<file path="src/rtl/deskew_pkg.sv">
// Shared deskew definitions: arbiter state encoding and pixel BRAM geometry.
// Used by the arbiter and by the deskew datapath that drives its requester-0 port.
package deskew_pkg;

    localparam int BRAM_ADDR_W = 17;
    localparam int BRAM_DATA_W = 8;

    typedef enum logic [1:0] {
        IDLE = 2'b00,
        OWN0 = 2'b01,
        OWN1 = 2'b10
    } arb_state_t;

    function automatic arb_state_t own_state(input logic side);
        return side ? OWN1 : OWN0;
    endfunction

endpackage

</file>
<file path="src/rtl/deskew_rd_tag_pipe.sv">
// Read-return tag pipe: carries {valid, tag} for each issued read to its return cycle.
// Latency: exactly DEPTH cycles; no backpressure, one entry accepted and retired every cycle.
module deskew_rd_tag_pipe #(
    parameter int DEPTH = 1,
    parameter int TAG_W = 1
) (
    input  logic             clk,
    input  logic             resetn,
    input  logic             i_vld,
    input  logic [TAG_W-1:0] i_tag,
    output logic             o_vld,
    output logic [TAG_W-1:0] o_tag
);

    logic             r_vld [DEPTH];
    logic [TAG_W-1:0] r_tag [DEPTH];

    always_ff @(posedge clk or negedge resetn) begin
        if (!resetn) begin
            for (int i = 0; i < DEPTH; i++) begin
                r_vld[i] <= 1'b0;
                r_tag[i] <= '0;
            end
        end else begin
            r_vld[0] <= i_vld;
            r_tag[0] <= i_tag;
            for (int i = 1; i < DEPTH; i++) begin
                r_vld[i] <= r_vld[i-1];
                r_tag[i] <= r_tag[i-1];
            end
        end
    end

    assign o_vld = r_vld[DEPTH-1];
    assign o_tag = r_tag[DEPTH-1];

endmodule

</file>
<file path="src/rtl/deskew_bram_arbiter.sv">
// Two-requester pixel BRAM arbiter with bounded bursts; read data broadcast, rvalid steered to issuer.
// Latency: grant 1 cycle after req in IDLE, 0 while owning; rvalid RD_LATENCY after read; ungranted requests held.
module deskew_bram_arbiter
    import deskew_pkg::*;
#(
    parameter int ADDR_WIDTH = BRAM_ADDR_W,
    parameter int DATA_WIDTH = BRAM_DATA_W,
    parameter int MAX_BURST  = 16,
    parameter int RD_LATENCY = 1
) (
    input  logic                  clk,
    input  logic                  resetn,
    input  logic                  m0_req,
    input  logic [ADDR_WIDTH-1:0] m0_addr,
    input  logic [DATA_WIDTH-1:0] m0_wdata,
    input  logic                  m0_we,
    output logic                  m0_gnt,
    output logic [DATA_WIDTH-1:0] m0_rdata,
    output logic                  m0_rvalid,
    input  logic                  m1_req,
    input  logic [ADDR_WIDTH-1:0] m1_addr,
    input  logic [DATA_WIDTH-1:0] m1_wdata,
    input  logic                  m1_we,
    output logic                  m1_gnt,
    output logic [DATA_WIDTH-1:0] m1_rdata,
    output logic                  m1_rvalid,
    output logic [ADDR_WIDTH-1:0] paddr,
    output logic [DATA_WIDTH-1:0] pwdata,
    output logic                  pen,
    output logic                  pwen,
    input  logic [DATA_WIDTH-1:0] prdata,
    output logic                  busy
);

    localparam int CNT_W = $clog2(MAX_BURST + 1);

    arb_state_t       r_state;
    arb_state_t       w_state_nxt;
    logic [CNT_W-1:0] r_burst_cnt;
    logic             r_last_owner;
    logic             w_own_side;
    logic             w_req_own;
    logic             w_req_oth;
    logic             w_xfer;
    logic             w_burst_hit;
    logic             w_burst_max;
    logic             w_pipe_vld;
    logic             w_pipe_tag;

    assign w_own_side = (r_state == OWN1);
    assign w_req_own  = w_own_side ? m1_req : m0_req;
    assign w_req_oth  = w_own_side ? m0_req : m1_req;

    assign m0_gnt = (r_state == OWN0) && m0_req;
    assign m1_gnt = (r_state == OWN1) && m1_req;
    assign w_xfer = m0_gnt || m1_gnt;

    assign pen    = w_xfer;
    assign pwen   = m1_gnt ? m1_we    : (m0_gnt ? m0_we    : 1'b0);
    assign paddr  = m1_gnt ? m1_addr  : (m0_gnt ? m0_addr  : '0);
    assign pwdata = m1_gnt ? m1_wdata : (m0_gnt ? m0_wdata : '0);
    assign busy   = (r_state != IDLE);

    // The transfer that brings the count to MAX_BURST (or any once saturated) may yield.
    assign w_burst_hit = (r_burst_cnt >= CNT_W'(MAX_BURST - 1));
    assign w_burst_max = (r_burst_cnt == CNT_W'(MAX_BURST));

    always_comb begin
        w_state_nxt = r_state;
        case (r_state)
            IDLE: begin
                if (m0_req && m1_req) begin
                    w_state_nxt = r_last_owner ? OWN0 : OWN1;
                end else if (m0_req) begin
                    w_state_nxt = OWN0;
                end else if (m1_req) begin
                    w_state_nxt = OWN1;
                end
            end
            OWN0, OWN1: begin
                if (!w_req_own) begin
                    w_state_nxt = w_req_oth ? own_state(!w_own_side) : IDLE;
                end else if (w_burst_hit && w_req_oth) begin
                    w_state_nxt = own_state(!w_own_side);
                end
            end
            default: w_state_nxt = IDLE;
        endcase
    end

    always_ff @(posedge clk or negedge resetn) begin
        if (!resetn) begin
            r_state      <= IDLE;
            r_burst_cnt  <= '0;
            r_last_owner <= 1'b1;
        end else begin
            r_state <= w_state_nxt;
            if (w_state_nxt != r_state) begin
                r_burst_cnt <= '0;
                if (r_state != IDLE) begin
                    r_last_owner <= w_own_side;
                end
            end else if (w_xfer && !w_burst_max) begin
                r_burst_cnt <= r_burst_cnt + CNT_W'(1);
            end
        end
    end

    deskew_rd_tag_pipe #(
        .DEPTH (RD_LATENCY),
        .TAG_W (1)
    ) u_rd_tag_pipe (
        .clk    (clk),
        .resetn (resetn),
        .i_vld  (w_xfer && !pwen),
        .i_tag  (m1_gnt),
        .o_vld  (w_pipe_vld),
        .o_tag  (w_pipe_tag)
    );

    assign m0_rvalid = w_pipe_vld && !w_pipe_tag;
    assign m1_rvalid = w_pipe_vld &&  w_pipe_tag;

    // Gated so that every output reads 0 while reset is held, whatever the BRAM presents.
    assign m0_rdata = resetn ? prdata : '0;
    assign m1_rdata = resetn ? prdata : '0;

    a_gnt_mutex: assert property (@(posedge clk) disable iff (!resetn)
        !(m0_gnt && m1_gnt));
    a_pen_xfer: assert property (@(posedge clk) disable iff (!resetn)
        pen == ((m0_req && m0_gnt) || (m1_req && m1_gnt)));

endmodule

</file>
<file path="config.mk">
export PLATFORM = asap7
export DESIGN_NAME = deskew_bram_arbiter
export DESIGN_NICKNAME = d
export VERILOG_FILES = /design/src/rtl/deskew_pkg.sv /design/src/rtl/deskew_rd_tag_pipe.sv /design/src/rtl/deskew_bram_arbiter.sv
export SDC_FILE = /design/constraint.sdc
export NUM_CORES = 1
export LEC_CHECK = 0
export ABC_AREA = 1
export BUFFER_PORTS_ARGS = -buffer_cell BUFx4_ASAP7_75t_R
export CAP_MARGIN = 10
export CORE_ASPECT_RATIO = 1.1
export CORE_MARGIN = 2.5
export CORE_UTILIZATION = 35
export CORNER = BC
export DETAILED_ROUTE_END_ITERATION = 6
export PLACE_DENSITY = 0.76
export SYNTH_ARGS = -nofsm -noshare
export SYNTH_HDL_FRONTEND = slang
export SYNTH_SLANG_ARGS = --single-unit
</file>
<file path="constraint.sdc">
# times in ps, capacitances in fF
create_clock -name clk -period 240 [get_ports clk]
set_input_delay 12 -clock clk [delete_from_list [all_inputs] [get_ports clk]]
set_output_delay 12 -clock clk [all_outputs]
set_load 3 [all_outputs]
</file>
==> flow_metrics.env, run 1 <==
export IMPL_r2r_cells=10
export IMPL_grt_max_degree=33
export IMPL_maxCapViolations=0
export IMPL_synthCells=150
export IMPL_crit_fanout=28
export IMPL_vias=1831
export IMPL_start_util=0.3747
export IMPL_ys_seq_area_frac=0.2152
export IMPL_n_antenna_cell=0
export IMPL_rows=26
export IMPL_synth_cell_type_count=26
export IMPL_yosys_warnings=1
export IMPL_synth_area_sq_um=17.61
export IMPL_end_kind="output port"
export IMPL_grt_pass1_vias=1823
export IMPL_die_h_microns=12.44
export IMPL_finalInstanceArea_sq_um=30.14
export IMPL_hold_viol_final=0
export IMPL_core_area_sq_um=47.01
export IMPL_layout_common_cells="BUFx4, AO32x1, INVx1"
export IMPL_fin_cells=315
export IMPL_ir_drop_mv=5.105
export IMPL_drt_pre_antenna_iters=4
export IMPL_dp_slack_ps=25.11
export IMPL_dp_hpwl_microns=618.6
export IMPL_min_period_ps=230.0
export IMPL_cts_made_buffers=3
export IMPL_slew_violations=0
export IMPL_layout_commonest_cell="BUFx4"
export IMPL_rrSetupSlack_ps=25
export IMPL_hold_path_end="u_rd_tag_pipe.o_vld"
export IMPL_grt_pass1_wl_microns=1008
export IMPL_layout_nets=328
export IMPL_cp_data_arrival_time_ps=218
export IMPL_fin_skew_ps=1.556
export IMPL_ctsRootBufferMaster="BUFx2"
export IMPL_fmax_mhz=4347
export IMPL_fin_util=0.6411
export IMPL_ys_ff_latch=10
export IMPL_gr_usage_all_layers=0.05690
export IMPL_critPathRequiredTime_ps=228
export IMPL_gp_congestion=0.5339
export IMPL_drc=0
export IMPL_tns_ps=0
export IMPL_syn_area_per_cell_sq_um=0.1174
export IMPL_drtIter0Drc=55
export IMPL_fin_ws_ps=9.951
export IMPL_p_per_area_nw_per_um2=20280
export IMPL_postRouteAntennaNets=0
export IMPL_die_w_microns=11.76
export IMPL_path_class="reg2out"
export IMPL_r2r_end="r_last_owner"
export IMPL_ios=112
export IMPL_syn_to_final_growth_pct=71.11
export IMPL_vias_per_cell=5.813
export IMPL_min_period_over_period=0.9585
export IMPL_setup_viol=0
export IMPL_status="finished, final reports clean"
export IMPL_hp_start="m1_we"
export IMPL_power_leakage_nw=18.54
export IMPL_r2r_start="r_state[0]"
export IMPL_clk_pin_slew_ps=15
export IMPL_num_fill_cells=260
export IMPL_drive_gt1_frac=0.5551
export IMPL_cts_buffer_depth=2
export IMPL_numPortBuffers=111
export IMPL_worstMarginPinSlew_ps=58.54
export IMPL_routed_wl_microns=685
export IMPL_insertion_delay_ps=29
export IMPL_ctsResizeCount=0
export IMPL_rsz0062_at_grt="false"
export IMPL_start_kind="register"
export IMPL_wl_per_cell_microns=2.175
export IMPL_cts_sinks=10
export IMPL_cts_tree="done"
export IMPL_grt_overflow_total=0
export IMPL_numPlacedInstances=309
export IMPL_slew_headroom=0.8171
export IMPL_htreeDepth=1
export IMPL_die_area_sq_um=146.3
export IMPL_whs_path_depth=3
export IMPL_hold_path_class="in2reg"
export IMPL_dpl_instance_area_sq_um=29.60
==> cell families (layout without fill, tap and decap cells) <==
group                     count (synthesis)  count (layout)  share of synthesized area
AOI/OAI and AO/OA                        48              48                     0.3137
and+or+nand+nor                          44              44                     0.2591
buffers and inverters                    43             147                     0.1722
DFF                                      10              10                     0.2152
xor gates and xnor gates                  4               4                    0.03725
other                                     1              10                   0.002483
==> worst max-delay path, cell delays in order (launching register included) <==
cell and delay [ps]:
DFFASRHQNx1 65, INVx8 16, NAND3x2 16, INVx3 8
BUFx3 25, AO32x1 33, BUFx4 23
==> cells in the mapped netlist (all sizes together) <==
cell type / instances / area (sq um)
AO32: 26 / 3.033
AND2: 10 / 0.8748
BUF: 18 / 1.691
NOR2: 19 / 1.779
DFFASRHQN: 10 / 3.791
AOI21: 10 / 1.166
NOR3: 1 / 0.1604
OA21: 1 / 0.1021
NAND3: 2 / 0.4520
TIEHI: 1 / 0.04374
AO21: 2 / 0.1750
AND3: 3 / 0.3791
NAND2: 8 / 0.8165
INV: 25 / 1.341
OR4: 1 / 0.1021
OAI21: 9 / 1.050
XOR2: 4 / 0.6561
==> repair_timing <==
action                                 in CTS  in global routing
endpoints found under the hold margin      10                  0
hold buffers                                2                  0
setup buffers                               0                  0
==> power by group <==
| group | switching [mW] | internal (mW) | total (mW) |
|---|---|---|---|
| logic | 0.255 | 0.214 | 0.470 |
| clock network | 0.0228 | 0.0353 | 0.0581 |
| registers | 0.0154 | 0.0677 | 0.0831 |
==> worst max-delay path by stage <==
stage,from,end,slack [ps],depth (start not counted)
floorplan,r_state[0],r_last_owner,40,10
global route,r_state[1],pwen,0.3,6
detailed placement,r_state[1],r_last_owner,25,9
CTS,r_state[1],pwen,7,6
global placement,r_state[1],r_last_owner,29,9
finish,r_state[1],pwen,10,6
==> final cells by class <==
type	instances	area (sq um)	area share
clock buffer	4	0.3937	0.01306
sequential	10	3.791	0.1258
multi-input combinational	96	10.75	0.3566
tap	52	1.516	0.05031
inverter	25	1.341	0.04451
timing repair buffer	118	11.91	0.3953
tie	10	0.4374	0.01451
==> state kept, by name (all words and copies together) (netlist names) <==
name,cells
u_rd_tag_pipe.o_tag,1
u_rd_tag_pipe.o_vld,1
r_last_owner,1
r_burst_cnt,5
r_state,2
==> per-stage QoR <==
stage | hold WS [ps] | power [mW]
floorplan | -13.79 | 0.4188
global placement | 21.58 | 0.5553
detailed placement | 21.69 | 0.5569
CTS | 9.856 | 0.6154
global route | 9.893 | 0.6358
finish | 9.206 | 0.6111
==> layer usage <==
metal  track usage  routed length, microns
M7               0                       0
M6               0                       0
M5         0.03079                      54
M4          0.1134                     263
M3         0.07542                     213
M2         0.07514                     153
Note: power is estimated with default switching activity, not from simulation.
==> inputs of run 2 (changes only) <==
BUFFER_PORTS_ARGS = -buffer_cell BUFx2_ASAP7_75t_R   (was -buffer_cell BUFx4_ASAP7_75t_R)
clock period = 225 ps   (was 240 ps; I/O delays follow)
==> run 2 against run 1 <==
Combinational power decreased by 3%. Via count is 0.60% lower. Power fell by 5.2%. Non-clock buffer count grew 2. Wire length down 2.8%. Die area unchanged. Setup slack worse by 1.3 ps. Register-to-register slack got worse by 9.7 ps. Critical path depth increased by 1. Flip-flop and latch count is the same.
==> flow_metrics.env, run 2 (same netlist as run 1, synthesis figures left out) <==
export IMPL_status="finished, final reports clean"
export IMPL_p_per_area_nw_per_um2=21490
export IMPL_critPathRequiredTime_ps=214
export IMPL_cts_buffer_depth=2
export IMPL_dp_hpwl_microns=597.3
export IMPL_min_period_ps=216.3
export IMPL_hold_viol_final=0
export IMPL_worstMarginPinSlew_ps=48.14
export IMPL_htreeDepth=1
export IMPL_start_util=0.3747
export IMPL_clk_pin_slew_ps=14
export IMPL_start_kind="register"
export IMPL_drive_gt1_frac=0.5568
export IMPL_dp_slack_ps=18.07
export IMPL_insertion_delay_ps=29
export IMPL_largestRegisters="r_burst_cnt: 5 flops, r_state: 2 flops"
export IMPL_postRouteAntennaNets=0
export IMPL_fin_util=0.5738
export IMPL_end_kind="output port"
export IMPL_fin_total_pwr_mw=0.5796
export IMPL_top_register="r_burst_cnt"
export IMPL_cts_tree="done"
export IMPL_hold_path_class="in2async"
export IMPL_syn_to_final_growth_pct=53.14
export IMPL_dpl_instance_area_sq_um=26.42
export IMPL_layout_common_cells="BUFx2, AO32x1, INVx1"
export IMPL_num_fill_cells=263
export IMPL_vias_per_cell=5.759
export IMPL_slew_headroom=0.8496
export IMPL_fin_skew_ps=1.543
export IMPL_timing_critical_path_cells="BUFx3 -> INVx8 -> NAND3x2 -> INVx3 -> BUFx4f -> AO32x1 -> BUFx2"
export IMPL_drt_pre_antenna_iters=4
export IMPL_slew_violations=0
export IMPL_fin_cells=316
export IMPL_tns_ps=0
export IMPL_die_h_microns=12.44
export IMPL_cts_made_buffers=3
export IMPL_ir_drop_mv=5.281
export IMPL_r2r_start="r_state[1]"
export IMPL_rows=26
export IMPL_wl_per_cell_microns=2.108
export IMPL_layout_commonest_cell="BUFx2"
export IMPL_numPlacedInstances=309
export IMPL_cp_data_arrival_time_ps=205
export IMPL_grt_overflow_total=0
export IMPL_numPortBuffers=111
export IMPL_core_area_sq_um=47.01
export IMPL_multi_input_area_sq_um=10.75
export IMPL_crit_start="r_state[1]"
export IMPL_min_period_over_period=0.9614
export IMPL_crit_fanout=28
export IMPL_ctsRootBufferMaster="BUFx2"
export IMPL_finalInstanceArea_sq_um=26.97
export IMPL_grt_pass1_vias=1909
export IMPL_maxCapViolations=0
export IMPL_grt_max_degree=29
export IMPL_critPathSlowestCell="DFFASRHQNx1"
export IMPL_grt_pass1_wl_microns=1002
export IMPL_gr_usage_all_layers=0.05564
export IMPL_fin_ws_ps=8.694
export IMPL_setup_viol=0
export IMPL_drc=0
export IMPL_gp_congestion=0.5530
export IMPL_layout_nets=330
export IMPL_n_antenna_cell=0
export IMPL_r2r_cells=10
export IMPL_die_w_microns=11.76
export IMPL_drtIter0Drc=72
export IMPL_routed_wl_microns=666
export IMPL_vias=1820
export IMPL_ios=112
export IMPL_fmax_mhz=4623
export IMPL_cts_sinks=10
export IMPL_path_class="reg2out"
export IMPL_seq_area_sq_um=3.791
export IMPL_largest_reg_flops=5
export IMPL_rsz0062_at_grt="false"
export IMPL_cpPeakStageDelay_ps=40
export IMPL_power_leakage_nw=15.07
export IMPL_finalHoldWorstSlack_ps=4.707
export IMPL_die_area_sq_um=146.3
run 2: critical path: cells and delay by family (launching register included):
| family | cells | cell delay, ps |
|---|---|---|
| AO/OA/AOI/OAI | 1 | 29 |
| flip-flops | 1 | 40 |
| buffers and inverters | 5 | 86 |
| AND/OR/NAND/NOR | 1 | 14 |
run 2: per-layer routing:
| metal | wire length, microns | track usage | vias up |
|---|---|---|---|
| M7 | 0 | 0 | - |
| M2 | 166 | 0.07407 | 914 |
| M3 | 209 | 0.07689 | 145 |
| M4 | 233 | 0.1048 | 32 |
| M6 | 0 | 0 | 0 |
| M5 | 56 | 0.03136 | 0 |
| M1 | - | - | 729 |
run 2: power breakdown:
| group | internal [mW] | switching (mW) | leakage, nW |
|---|---|---|---|
| combinational | 0.179 | 0.278 | 13.9 |
| sequential | 0.0723 | 0.00968 | 1.05 |
| clock | 0.0180 | 0.0222 | 0.130 |
run 2: cell type report:
| cell class | instances | area share |
|---|---|---|
| Tap cell | 52 | 0.05622 |
| Sequential cell | 10 | 0.1405 |
| Tie cell | 10 | 0.01622 |
| Inverter | 25 | 0.04973 |
| Multi-Input combinational cell | 96 | 0.3984 |
| Timing Repair Buffer | 120 | 0.3308 |
| Clock buffer | 3 | 0.008108 |
run 2: path summary, 6_finish.rpt:
kind                                             to  slack, ps
worst max-delay path                           pwen          9
worst min-delay path                   r_last_owner          5
worst max register to register       r_burst_cnt[3]         16
worst min register to register         r_last_owner         47
max in group asynchronous            r_burst_cnt[3]        185
min in group clk                u_rd_tag_pipe.o_vld         15
run 2: timing repair:
action                     in CTS  in global routing
setup endpoints to repair       0                  6
setup buffers                   0                  1
gates resized for setup         0                  1
hold buffers                    3                  0
hold endpoints to repair       10                  0
==> inputs of run 3 (changes only) <==
ABC_AREA = 0   (was 1)
PLACE_DENSITY = 0.8   (was 0.76)
SLEW_MARGIN = 20   (was default)
clock period = 249 ps   (was 225 ps; I/O delays follow)
==> run 3 against run 2 <==
Clock-buffer cell count increased by 1. Critical path depth decreased by 3. Setup slack improved by 27 ps. Power decreased by 56%. Sequential share of layout area increased by 2.0 points. Final area decreased by 12%. Global-route usage increased by 0.30 points. Register-to-register slack improved by 40 ps. Largest cell class unchanged. Highest routed layer unchanged.
==> flow_metrics.env, run 3 <==
export IMPL_path_class="reg2out"
export IMPL_slew_headroom=0.7955
export IMPL_cp_data_arrival_time_ps=201
export IMPL_layout_commonest_cell="BUFx2"
export IMPL_gr_usage_all_layers=0.05865
export IMPL_syn_to_final_growth_pct=63.04
export IMPL_postRouteAntennaNets=0
export IMPL_insertion_delay_ps=29
export IMPL_tns_ps=0
export IMPL_timing_critical_path_cells="AND2x2 -> AND2x2 -> AO32x1 -> BUFx2"
export IMPL_drc=0
export IMPL_routed_wl_microns=655
export IMPL_grt_pass1_wl_microns=933
export IMPL_synthTopCellsByArea="DFFASRHQNx1, AO32x1, AND2x2"
export IMPL_hold_path_class="in2async"
export IMPL_htreeDepth=1
export IMPL_num_fill_cells=241
export IMPL_drt_pre_antenna_iters=4
export IMPL_fmax_mhz=4681
export IMPL_cts_buffer_depth=2
export IMPL_worstMarginPinSlew_ps=65.43
export IMPL_min_period_ps=213.6
export IMPL_start_kind="register"
export IMPL_die_h_microns=11.75
export IMPL_synth_cell_type_count=26
export IMPL_ctsRootBufferMaster="BUFx2"
export IMPL_cpMostUsedCell="AND2x2"
export IMPL_rows=24
export IMPL_top_register="r_burst_cnt"
export IMPL_fin_total_pwr_mw=0.2560
export IMPL_ir_drop_mv=2.208
export IMPL_maxCapViolations=0
export IMPL_status="finished, final reports clean"
export IMPL_critPathRequiredTime_ps=237
export IMPL_cts_sinks=10
export IMPL_grt_max_degree=31
export IMPL_cts_made_buffers=3
export IMPL_vias_per_cell=6.219
export IMPL_hold_buffers=4
export IMPL_end_kind="output port"
export IMPL_synthTopCellsByCount="AO32x1, BUFx2, AND2x2"
export IMPL_layout_nets=296
export IMPL_synthCells=121
export IMPL_multi_input_area_sq_um=8.617
export IMPL_yosysTopAreaCell="DFFASRHQNx1"
export IMPL_drtIter0Drc=73
export IMPL_ios=112
export IMPL_fin_util=0.6023
export IMPL_n_antenna_cell=0
export IMPL_r2r_start="r_state[1]"
export IMPL_vias=1735
export IMPL_dp_hpwl_microns=569
export IMPL_numPortBuffers=111
export IMPL_ctsResizeCount=0
export IMPL_p_per_area_nw_per_um2=10850
export IMPL_rsz0062_at_grt="false"
export IMPL_clk_pin_slew_ps=14
export IMPL_largestRegisters="r_burst_cnt: 5 flops, r_state: 2 flops"
export IMPL_syn_area_per_cell_sq_um=0.1197
export IMPL_core_area_sq_um=39.19
export IMPL_synth_area_sq_um=14.48
export IMPL_largest_reg_flops=5
export IMPL_die_w_microns=11.13
export IMPL_yosysTopAreaCellShare=0.2618
export IMPL_critPathSlowestCell="DFFASRHQNx1"
export IMPL_grt_overflow_total=0
export IMPL_numPlacedInstances=271
export IMPL_fin_cells=279
export IMPL_yosys_cell_count_top_type="AO32x1"
export IMPL_drive_gt1_frac=0.6450
export IMPL_die_area_sq_um=130.7
export IMPL_ys_seq_area_frac=0.2618
export IMPL_synth_flop_cell="DFFASRHQNx1"
export IMPL_gp_congestion=0.5539
export IMPL_cts_tree="done"
export IMPL_cts_setup_buffers=0
export IMPL_fin_skew_ps=1.676
export IMPL_seq_area_sq_um=3.791
export IMPL_rrSetupSlack_ps=56
export IMPL_cpPeakStageDelay_ps=52
export IMPL_setup_viol=0
export IMPL_ys_ff_latch=10
export IMPL_grt_pass1_vias=1686
export IMPL_crit_fanout=29
export IMPL_start_util=0.3694
export IMPL_slew_violations=0
export IMPL_layout_common_cells="BUFx2, AO32x1, AND2x2"
export IMPL_yosys_warnings=1
export IMPL_async_flop_share=1.000
export IMPL_r2r_end="r_burst_cnt[2]"
export IMPL_min_period_over_period=0.8580
export IMPL_hold_viol_final=0
export IMPL_r2r_cells=5
export IMPL_wl_per_cell_microns=2.348
export IMPL_power_leakage_nw=13.05
run 3: changes by cell type after synthesis, sizes merged, moves of 2 or more:
cell and delta:
INV -16, NOR2 -13, AOI21 -10, NAND2 -6, AND2 +5, OA211 +5, OAI21 -4, XOR2 -4
AO21 +3, BUF +2, NAND3 -2, OR2 +2, OR3 +2
run 3: per-layer routing:
metal	global-route usage	vias up	routed length (microns)	part of all wire
M2	0.08612	850	174	0.27
M5	0.03369	0	70	0.11
M7	0	-	0	0
M3	0.08065	176	206	0.31
M1	-	666	-	-
M6	0	0	0	0
M4	0.1008	43	203	0.31
run 3: cells by family (layout without fill, tap and decap cells):
family | count (synthesis) | count (layout) | synth area share
compound gates | 48 | 48 | 0.3877
buf+inv | 29 | 130 | 0.1400
flops | 10 | 10 | 0.2618
simple gates | 33 | 33 | 0.2075
other cells | 1 | 10 | 0.003021
run 3: cell type report:
cell class                 count  area share
clock buffer                   4     0.01668
multi-input combinational     81      0.3650
tap                           48     0.05930
inverter                       9     0.01729
tie                           10     0.01853
timing repair buffer         117      0.3626
sequential                    10      0.1606
run 3: critical path: cells and delay by family, from the launching register on:
family          cells  cell delay, ps
flops               1              52
compound gates      1              37
simple gates        2              59
buf+inv             1              19
run 3: worst max path at each step:
stage              startpoint        endpoint  slack (ps)  cells past startpoint
6_report           r_state[0]            pwen          35                      4
5_1_grt            r_state[0]            pwen          24                      4
4_1_cts            r_state[0]            pwen          34                      4
3_5_place_dp   r_burst_cnt[0]  r_burst_cnt[1]          60                      4
3_3_place_gp   r_burst_cnt[0]  r_burst_cnt[1]          62                      4
2_1_floorplan      r_state[0]  r_burst_cnt[2]          77                      5
run 3: report_power, final:
group	total, mW	switching [mW]	internal [mW]
combinational	0.144	0.0764	0.0680
sequential	0.0566	0.00789	0.0487
clock	0.0550	0.0209	0.0340
run 3: stage by stage:
stage / area, sq um / hold WS (ps) / setup WS, ps
floorplan: 14.87 / -13.34 / 76.66
global placement: 22.92 / 18.31 / 61.68
detailed placement: 22.92 / 18.34 / 60.01
CTS: 23.61 / 3.825 / 33.65
global route: 23.61 / 3.185 / 24.35
finish: 23.61 / 4.225 / 35.37
